===== config.mk =====
export PLATFORM = asap7
export DESIGN_NAME = transmission_splitter
export DESIGN_NICKNAME = d
export VERILOG_FILES = /design/src/rtl/transmission_splitter.sv
export SDC_FILE = /design/constraint.sdc
export NUM_CORES = 1
export LEC_CHECK = 0
export ABC_AREA = 1
export CAP_MARGIN = 20
export CORE_ASPECT_RATIO = 1.75
export CORE_MARGIN = 1
export CORE_UTILIZATION = 30
export CORNER = TC
export CTS_CLUSTER_SIZE = 24
export DETAILED_ROUTE_END_ITERATION = 6
export DONT_BUFFER_PORTS = 1
export GPL_TIMING_DRIVEN = 0
export PLACE_DENSITY = 0.56
export SLEW_MARGIN = 40
export SYNTH_ARGS = -nofsm -noshare
export SYNTH_HDL_FRONTEND = slang
export SYNTH_SLANG_ARGS = --single-unit

===== constraint.sdc =====
# times in ps, capacitances in fF
create_clock -name i_clk -period 455 [get_ports i_clk]
set_input_delay 113.75 -clock i_clk [delete_from_list [all_inputs] [get_ports i_clk]]
set_output_delay 113.75 -clock i_clk [all_outputs]
set_load 10 [all_outputs]

===== src/rtl/transmission_splitter.sv =====
// transmission_splitter
// Breaks one DMA transfer (host address, device address, byte length) into
// PCIe-legal chunks. Each chunk is capped by the Max Read Request Size (reads)
// or Max Payload Size (writes) taken from the Device Control register. A chunk
// never crosses a 4 KB host-address boundary. Chunks are offered one at a time
// with a pending/done handshake.
//
// Optional feature macro: TRANSMISSION_SPLITTER_ALIGN_EN
//   When defined, every chunk is also kept inside one limit-sized, limit-aligned
//   host window. After the first chunk, each chunk therefore starts aligned to
//   the limit.

module transmission_splitter (
    input  logic        i_clk,
    input  logic        i_rst,
    input  logic [15:0] pcie_dcommand,
    input  logic [31:0] conf_start_address_host,
    input  logic [31:0] conf_start_address_device,
    input  logic [31:0] conf_size,
    input  logic        conf_dir_write,
    input  logic        conf_valid,
    output logic        dma_pending,
    input  logic        dma_done,
    output logic [31:0] dma_address_host,
    output logic [31:0] dma_address_device,
    output logic [9:0]  dma_size
);

    typedef enum logic [1:0] {
        ST_IDLE = 2'd0,
        ST_CALC = 2'd1,
        ST_PEND = 2'd2
    } state_t;

    // Maps the 3-bit PCIe size encoding onto a byte count. Encodings above
    // 512 B are clamped because the chunk size field is only 10 bits wide.
    function automatic logic [9:0] decode_limit(input logic [2:0] field);
        logic [9:0] bytes;
        case (field)
            3'd0:    bytes = 10'd128;
            3'd1:    bytes = 10'd256;
            default: bytes = 10'd512;
        endcase
        return bytes;
    endfunction

    state_t      state_q, state_d;
    logic [31:0] host_q, host_d;
    logic [31:0] dev_q, dev_d;
    logic [31:0] rem_q, rem_d;
    logic [9:0]  limit_q, limit_d;
    logic [9:0]  size_q, size_d;

    logic [12:0] boundary_room;
    logic [9:0]  chunk_size;
    logic [31:0] cfg_size;
    logic [2:0]  cfg_limit_field;

    // Only the two size fields of Device Control matter here.
    logic        unused_dcommand_bits;
    assign unused_dcommand_bits = ^{pcie_dcommand[15], pcie_dcommand[11:8], pcie_dcommand[4:0]};

`ifdef TRANSMISSION_SPLITTER_ALIGN_EN
    logic [9:0]  align_room;
`endif

    // Size of the next chunk: the smallest of the limit, the bytes left before
    // the next 4 KB host boundary, and the bytes still to be transferred.
    always_comb begin
        boundary_room = 13'd4096 - {1'b0, host_q[11:0]};
        chunk_size    = limit_q;
        if ({19'd0, boundary_room} < {22'd0, chunk_size}) begin
            chunk_size = boundary_room[9:0];
        end
        if (rem_q < {22'd0, chunk_size}) begin
            chunk_size = rem_q[9:0];
        end
`ifdef TRANSMISSION_SPLITTER_ALIGN_EN
        // The limit is a power of two, so (limit - 1) masks host mod limit.
        align_room = limit_q - (host_q[9:0] & (limit_q - 10'd1));
        if (align_room < chunk_size) begin
            chunk_size = align_room;
        end
`endif
    end

    // Next-state logic: latch a new transfer in IDLE, register the chunk size
    // in CALC, and advance the addresses once the consumer takes a chunk.
    always_comb begin
        state_d         = state_q;
        host_d          = host_q;
        dev_d           = dev_q;
        rem_d           = rem_q;
        limit_d         = limit_q;
        size_d          = size_q;
        cfg_size        = conf_size & ~32'd3;
        cfg_limit_field = conf_dir_write ? pcie_dcommand[7:5] : pcie_dcommand[14:12];

        case (state_q)
            ST_IDLE: begin
                // A zero-length request leaves the block, and its outputs, untouched.
                if (conf_valid && (cfg_size != 32'd0)) begin
                    host_d  = conf_start_address_host & ~32'd3;
                    dev_d   = conf_start_address_device & ~32'd3;
                    rem_d   = cfg_size;
                    limit_d = decode_limit(cfg_limit_field);
                    state_d = ST_CALC;
                end
            end
            ST_CALC: begin
                size_d  = chunk_size;
                state_d = ST_PEND;
            end
            ST_PEND: begin
                if (dma_done) begin
                    host_d  = host_q + {22'd0, size_q};
                    dev_d   = dev_q + {22'd0, size_q};
                    rem_d   = rem_q - {22'd0, size_q};
                    state_d = (rem_d != 32'd0) ? ST_CALC : ST_IDLE;
                end
            end
            default: begin
                state_d = ST_IDLE;
            end
        endcase
    end

    // State and datapath registers; reset aborts any transfer in flight.
    always_ff @(posedge i_clk) begin
        if (i_rst) begin
            state_q <= ST_IDLE;
            host_q  <= 32'd0;
            dev_q   <= 32'd0;
            rem_q   <= 32'd0;
            limit_q <= 10'd128;
            size_q  <= 10'd0;
        end else begin
            state_q <= state_d;
            host_q  <= host_d;
            dev_q   <= dev_d;
            rem_q   <= rem_d;
            limit_q <= limit_d;
            size_q  <= size_d;
        end
    end

    assign dma_pending        = (state_q == ST_PEND);
    assign dma_address_host   = host_q;
    assign dma_address_device = dev_q;
    assign dma_size           = size_q;

endmodule


==> run summary, run 1 <==
status -> complete, but fails checks
failing checks -> negative setup slack
Rel. slew slack -> 0.5238
drc violations -> 0
Detailed Place HPWL -> 3485 µm
R2R cell count -> 21
Lkg Pwr -> 138.7 nW
IO buf count -> 0
CTS Sinks -> 111
via/cell ratio -> 7.401
WP depth -> 21
DRT antenna net count -> 0
sw frac -> 0.4178
combinational family with the most area after synthesis -> compound AO/OA/AOI/OAI gates
Sw Pwr -> 0.4159 mW
synthesized area -> 135.1 µm²
row count -> 103
delay-heaviest family, CP -> simple AND/OR/NAND/NOR gates
critical path class -> reg -> reg
Comb power frac -> 0.446
ant diodes -> 0
fin nets -> 1372
H-tree depth -> 3
Clock Skew -> 5.970 ps
Internal Power -> 0.5793 mW
largest net degree at the start of global routing -> 20
Worst Max-Slew Pin Slew -> 152.4 ps
WL per Instance -> 2.939 µm
die area -> 542.6 µm²
first-pass GRT wire length -> 6077 µm
grt ovf -> 0
reg2reg setup slack -> -22 ps
number of global-route vias before repair -> 9974
worst setup slack after layout -> -22.02 ps
post-synthesis compound-gate area fraction -> 0.3088
critical path required time -> 505 ps
most frequent cells in the layout -> INVx1, DFFHQNx1, NAND2x1, AO21x1, OAI21x1
Max FO, Critical Path -> 7
hold-critical path depth -> 2
CP Buf/Inv Count -> 5
Fin. Hold Viols -> 0
final setup vio count -> 27
register area share after synthesis -> 0.2396
final instance area -> 153.6 µm²
Synth cell types -> 39
flops & latches, synth -> 111
first-pass detailed-route iteration total -> 4
Clk pwr share -> 0.203
Setup crit end kind -> flop
Inserted Clock Buffers -> 9
Post-DP Area -> 142.2 µm²
syn_nets -> 1294
pwr dens -> 6480 mW/mm²
Max-Cap Viols -> 0
post-synthesis adder-cell area fraction -> 0.008957
Hold Buf Count CTS -> 0
Max Freq -> 2096 MHz
I/O pins -> 192
worst hold slack -> 57.04 ps
GRT Total Usage -> 0.09420
RD Place Congestion -> 0.5969
hold crit path type -> in -> reg
drt total wl -> 4297 µm
clk slew on worst S/H paths -> 23 ps
Starting DRT DRC Count -> 236
share of cells above drive strength 1 -> 0.3025
Die X-Extent -> 18.04 µm
Seq pwr share -> 0.351
CTS tree -> built
worst-skew pair later-pin latency -> 62 ps
post-synthesis xor/xnor area fraction -> 0.08082
Die Y -> 30.07 µm
Worst setup SP type -> flop
post-synthesis simple-gate area fraction -> 0.2683
Post-Syn Instances -> 1173
Root Driver -> BUFx8
via count -> 10820
Crit path arrival time -> 527 ps
Slowest cell on crit path -> DFFHQNx1
Max IR drop VDD -> 1.957 mV
critical-path cell list -> BUFx6f, NAND2x2, NOR2x2, NAND3x2, BUFx6f, AOI21x1, NOR2x1, OAI21x1, BUFx6f, NAND2x2, INVx4, NAND2x1, NOR2x1, OAI21x1, AOI21x1, NOR2x1, OAI21x1, BUFx6f, AOI21x1, OAI21x1, AOI21x1
period utilisation layout -> 1.048
Syn. warnings -> 1
Clock Path Buffers -> 2
syn avg cell area -> 0.1152 µm²
Starting Density -> 0.3040
largest stage delay on the critical path -> 55 ps
final slew viol count -> 0
most common cell after layout, fill and taps aside -> INVx1
P&R area growth vs syn -> 13.68%
RSZ-0062 raised after global routing -> yes
Core Area -> 444.5 µm²
Tmin final -> 477.0 ps
cells in the mapped netlist, drive strengths merged:
| library cell | n | area share |
|---|---|---|
| OA211 | 5 | 0.0043 |
| OR2 | 5 | 0.0032 |
| AOI21 | 68 | 0.059 |
| INV | 167 | 0.055 |
| AND5 | 5 | 0.0043 |
| DFFHQN | 111 | 0.24 |
| BUF | 68 | 0.039 |
| AO221 | 2 | 0.0022 |
| NOR2 | 81 | 0.053 |
| AND2 | 44 | 0.029 |
| NAND2 | 128 | 0.085 |
| AO21 | 105 | 0.068 |
| OA21 | 39 | 0.029 |
| MAJ | 3 | 0.0029 |
| NAND3 | 22 | 0.027 |
| OAI22 | 11 | 0.012 |
| XOR2 | 56 | 0.067 |
| OR4 | 7 | 0.0053 |
| AND3 | 27 | 0.017 |
| OR5 | 3 | 0.0026 |
| AO32 | 50 | 0.043 |
| AOI211 | 2 | 0.0026 |
| AO211 | 1 | 0.0017 |
| AO22 | 13 | 0.013 |
| OR3 | 24 | 0.016 |
| FA | 4 | 0.0060 |
| AND4 | 7 | 0.0053 |
| XNOR2 | 12 | 0.014 |
| NOR3 | 17 | 0.020 |
| OAI21 | 86 | 0.074 |
power by group through the flow:
stage / clock network [mW] / logic [mW] / registers (mW)
floorplan: 0 / 0.358 / 0.358
global placement: 0 / 0.403 / 0.362
detailed placement: 0 / 0.405 / 0.362
CTS: 0.204 / 0.432 / 0.350
global route: 0.212 / 0.459 / 0.351
finish: 0.202 / 0.444 / 0.350
flip-flops by register name, indices dropped and copies added (netlist names):
name / flops
dma_size: 10
rem_q: 32
state_q: 2
limit_q: 3
dma_address_device: 32
dma_address_host: 32
final timing paths:
| kind | from | to |
|---|---|---|
| setup / recovery | dma_address_host[0]$_SDFFE_PP0P_ | dma_size[2]$_SDFFE_PP0P_ |
| hold / removal | conf_start_address_host[23] | dma_address_host[23]$_SDFFE_PP0P_ |
| setup reg to reg | dma_address_host[0]$_SDFFE_PP0P_ | dma_size[2]$_SDFFE_PP0P_ |
| hold reg to reg | dma_address_host[18]$_SDFFE_PP0P_ | dma_address_host[18]$_SDFFE_PP0P_ |
stage by stage:
stage / power [mW] / utilization / TNS [ps] / worst slack [ps] / std cells
floorplan: 0.7164 / - / -300.4 / -21.20 / 1173
global placement: 0.7643 / 0.3198 / -2751 / -81.62 / 1379
detailed placement: 0.7665 / 0.3198 / -2944 / -86.30 / 1379
CTS: 0.9868 / 0.3409 / -330.4 / -21.42 / 1447
global route: 1.022 / 0.3455 / -848.7 / -35.99 / 1462
finish: 0.9953 / 0.3455 / -329.5 / -22.02 / 1462
kinds of logic after synthesis:
kind of cell,Yosys count
AO/OA/AOI/OAI,382
XOR/XNOR,68
adder cells (fa/ha/maj),7
buffers and inverters,235
flip-flops,111
AND/OR/NAND/NOR,370
final cells by class:
type	count	area, µm²
buffer	67	5.409
sequential	111	32.41
fill	2166	290.9
timing repair buffer	68	6.532
tap	206	6.007
clock buffer	10	1.779
clock inverter	6	1.021
multi-input combinational	827	92.35
inverter	167	8.092
metal layers:
metal / GRT usage / vias to the layer above / share of wire / wire, µm
M7: 0 / - / 0 / 0
M6: 0 / 0 / 0 / 0
M2: 0.1603 / 5991 / 0.30 / 1292
M1: - / 4091 / - / -
M5: 0.02486 / 0 / 0.034 / 147
M4: 0.04869 / 118 / 0.12 / 518
M3: 0.2199 / 620 / 0.54 / 2339
timing repair:
action / in CTS / in global routing
setup buffers: 53 / 15
resized for setup: 45 / 15
endpoints found under the setup margin: 58 / 48
pin swaps: 65 / 26
No activity file was read; power rests on OpenSTA's default activity.
==> run 2: changes to the inputs <==
--- a/config.mk
+++ b/config.mk
@@ -9,13 +9,14 @@
 export CAP_MARGIN = 20
 export CORE_ASPECT_RATIO = 1.75
 export CORE_MARGIN = 1
-export CORE_UTILIZATION = 30
+export CORE_UTILIZATION = 50
 export CORNER = TC
 export CTS_CLUSTER_SIZE = 24
 export DETAILED_ROUTE_END_ITERATION = 6
 export DONT_BUFFER_PORTS = 1
 export GPL_TIMING_DRIVEN = 0
-export PLACE_DENSITY = 0.56
+export HOLD_SLACK_MARGIN = 15.0
+export PLACE_DENSITY = 0.7
 export SLEW_MARGIN = 40
 export SYNTH_ARGS = -nofsm -noshare
 export SYNTH_HDL_FRONTEND = slang
==> run summary, run 2 (same netlist as run 1, synthesis figures left out) <==
Fin. Hold Viols -> 0 (unchanged)
GRT Total Usage -> 0.1343 (was 0.09420)
die area -> 342.6 µm² (was 542.6 µm²)
Starting Density -> 0.5058 (was 0.3040)
Detailed Place HPWL -> 3077 µm (was 3485 µm)
row count -> 80 (was 103)
reg2reg end -> dma_address_host[17]$_SDFFE_PP0P_ (was dma_size[2]$_SDFFE_PP0P_)
drt total wl -> 3831 µm (was 4297 µm)
R2R cell count -> 16 (was 21)
total power draw -> 1.019 mW (was 0.9953 mW)
worst setup path end -> dma_address_host[17]$_SDFFE_PP0P_ (was dma_size[2]$_SDFFE_PP0P_)
drc violations -> 0 (unchanged)
period utilisation layout -> 1.060 (was 1.048)
Max Freq -> 2074 MHz (was 2096 MHz)
WL per Instance -> 2.690 µm (was 2.939 µm)
CTS tree -> built (unchanged)
Worst setup startpoint -> dma_address_host[0]$_SDFFE_PP0P_ (unchanged)
status -> complete, but fails checks (unchanged)
via/cell ratio -> 7.614 (was 7.401)
first-pass detailed-route iteration total -> 4 (unchanged)
Die Y -> 23.75 µm (was 30.07 µm)
fin nets -> 1381 (was 1372)
reg2reg setup slack -> -27 ps (was -22 ps)
largest net degree at the start of global routing -> 20 (unchanged)
critical-path cell list -> BUFx6f, INVx8, NAND2x2, FAx1, OA21x2, OA21x2, AO211x2, NAND3x1, AOI21x1, NAND3x2, NOR2x1, NAND2x1, NOR2x1, XOR2x2, NOR2x1, OAI22x1 (was BUFx6f, NAND2x2, NOR2x2, NAND3x2, BUFx6f, AOI21x1, NOR2x1, OAI21x1, BUFx6f, NAND2x2, INVx4, NAND2x1, NOR2x1, OAI21x1, AOI21x1, NOR2x1, OAI21x1, BUFx6f, AOI21x1, OAI21x1, AOI21x1)
Worst setup SP type -> flop (unchanged)
Worst Max-Slew Pin Slew -> 147.0 ps (was 152.4 ps)
Core Area -> 267.1 µm² (was 444.5 µm²)
Tmin final -> 482.3 ps (was 477.0 ps)
P&R area growth vs syn -> 13.84% (was 13.68%)
delay-heaviest family, CP -> simple AND/OR/NAND/NOR gates (unchanged)
most common cell after layout, fill and taps aside -> INVx1 (unchanged)
Setup TNS Final -> -508.5 ps (was -329.5 ps)
Root Driver -> BUFx8 (unchanged)
largest stage delay on the critical path -> 55 ps (about the same)
via count -> 10840 (was 10820)
Core Util, Final -> 0.5759 (was 0.3455)
I/O pins -> 192 (unchanged)
critical path class -> reg -> reg (unchanged)
DRT antenna net count -> 0 (unchanged)
worst-skew pair later-pin latency -> 59 ps (was 62 ps)
Die X-Extent -> 14.43 µm (was 18.04 µm)
final slew viol count -> 0 (unchanged)
Inserted Clock Buffers -> 9 (unchanged)
Hold Buf Count CTS -> 0 (unchanged)
Place WS -> -83.17 ps (was -86.30 ps)
Lkg Pwr -> 142.9 nW (was 138.7 nW)
Comb power frac -> 0.434 (was 0.446)
sw frac -> 0.3925 (was 0.4178)
Starting DRT DRC Count -> 129 (was 236)
Max IR drop VDD -> 2.004 mV (was 1.957 mV)
CTS Sinks -> 111 (unchanged)
CP Buf/Inv Count -> 2 (was 5)
failing checks -> negative setup slack (unchanged)
pwr dens -> 6623 mW/mm² (was 6480 mW/mm²)
Slowest cell on crit path -> DFFHQNx1 (unchanged)
Clock Skew -> 4.323 ps (was 5.970 ps)
WP depth -> 16 (was 21)
RR Startpoint -> dma_address_host[0]$_SDFFE_PP0P_ (unchanged)
worst setup slack after layout -> -27.27 ps (was -22.02 ps)
Clock Path Buffers -> 2 (unchanged)
first-pass GRT wire length -> 5593 µm (was 6077 µm)
RD Place Congestion -> 0.6102 (was 0.5969)
worst hold slack -> 58.11 ps (was 57.04 ps)
final setup vio count -> 41 (was 27)
clk slew on worst S/H paths -> 20 ps (was 23 ps)
Crit path arrival time -> 526 ps (was 527 ps)
H-tree depth -> 3 (unchanged)
grt ovf -> 0 (unchanged)
ant diodes -> 0 (unchanged)
Max FO, Critical Path -> 5 (was 7)
hold crit path type -> reg -> reg (was in -> reg)
share of cells above drive strength 1 -> 0.3062 (was 0.3025)
Seq pwr share -> 0.344 (was 0.351)
most frequent cells in the layout -> INVx1, DFFHQNx1, AO21x1, NAND2x1, OAI21x1 (was INVx1, DFFHQNx1, NAND2x1, AO21x1, OAI21x1)
Internal Power -> 0.6188 mW (was 0.5793 mW)
Max-Cap Viols -> 0 (unchanged)
Setup crit end kind -> flop (unchanged)
Clk pwr share -> 0.222 (was 0.203)
critical path required time -> 498 ps (was 505 ps)
number of global-route vias before repair -> 10160 (was 9974)
RSZ-0062 raised after global routing -> yes (unchanged)
Rel. slew slack -> 0.5407 (was 0.5238)
IO buf count -> 0 (unchanged)
Sw Pwr -> 0.3999 mW (was 0.4159 mW)
CP dominant cell by count -> NOR2x1
[run 2: cell types whose count changed in the layout (fill, tap and decap cells not counted), moves of 2 or more]
cell          delta
INVx5            -2
NAND3x1          -2
NAND3x2          +2
INVx2            -3
INVx1            +3
CKINVDCx5p33     -2
BUFx6f           +3
BUFx3            +5
INVx4            -2
BUFx10           +2
[run 2: timing repair]
| action | CTS | global route |
|---|---|---|
| setup buffers | 46 | 31 |
| gates resized for setup | 42 | 27 |
| pin swaps | 42 | 51 |
| setup endpoints to repair | 56 | 50 |
[run 2: worst min-delay path by stage]
stage / startpoint / to / cells past startpoint
6_report: dma_address_host[17]$_SDFFE_PP0P_ / dma_address_host[17]$_SDFFE_PP0P_ / 1
4_1_cts: conf_start_address_device[23] / dma_address_device[23]$_SDFFE_PP0P_ / 2
2_1_floorplan: dma_address_host[17]$_SDFFE_PP0P_ / dma_address_host[17]$_SDFFE_PP0P_ / 1
3_5_place_dp: dma_address_host[17]$_SDFFE_PP0P_ / dma_address_host[17]$_SDFFE_PP0P_ / 1
3_3_place_gp: dma_address_host[17]$_SDFFE_PP0P_ / dma_address_host[17]$_SDFFE_PP0P_ / 1
5_1_grt: conf_start_address_device[23] / dma_address_device[23]$_SDFFE_PP0P_ / 2
[run 2: worst register-to-register path, delay by kind of cell (launching register included)]
kind / cells / stage delay [ps]
AO/OA/AOI/OAI: 5 / 136
flip-flops: 1 / 55
adder cells (fa/ha/maj): 1 / 28
AND/OR/NAND/NOR: 7 / 173
buffers and inverters: 2 / 37
XOR/XNOR: 1 / 39
[run 2: cell type report]
type,count,area [µm²]
buffer,67,5.409
clock buffer,15,2.814
fill,1472,113.3
inverter,167,8.077
multi-input combinational,827,92.77
sequential,111,32.41
tap,160,4.666
timing repair buffer,77,7.669
[run 2: power groups by stage]
| stage | Clock [mW] | Combinational (mW) | Sequential, mW |
|---|---|---|---|
| final | 0.226 | 0.442 | 0.350 |
| after global routing | 0.235 | 0.456 | 0.352 |
| after CTS | 0.227 | 0.421 | 0.351 |
| after detailed placement | 0 | 0.399 | 0.362 |
| after global placement | 0 | 0.397 | 0.361 |
| after floorplan | 0 | 0.358 | 0.358 |
[run 2: layer usage]
layer	wire (µm)	track usage
M2	1064	0.2171
M3	2144	0.3235
M4	428	0.05580
M5	193	0.05071
M6	0	0
M7	0	0
[run 2: per-stage QoR]
stage | instance area, µm² | instances
floorplan | 136.1 | 1173
global placement | 140.8 | 1333
detailed placement | 140.8 | 1333
CTS | 149.7 | 1393
global route | 153.8 | 1424
finish | 153.8 | 1424
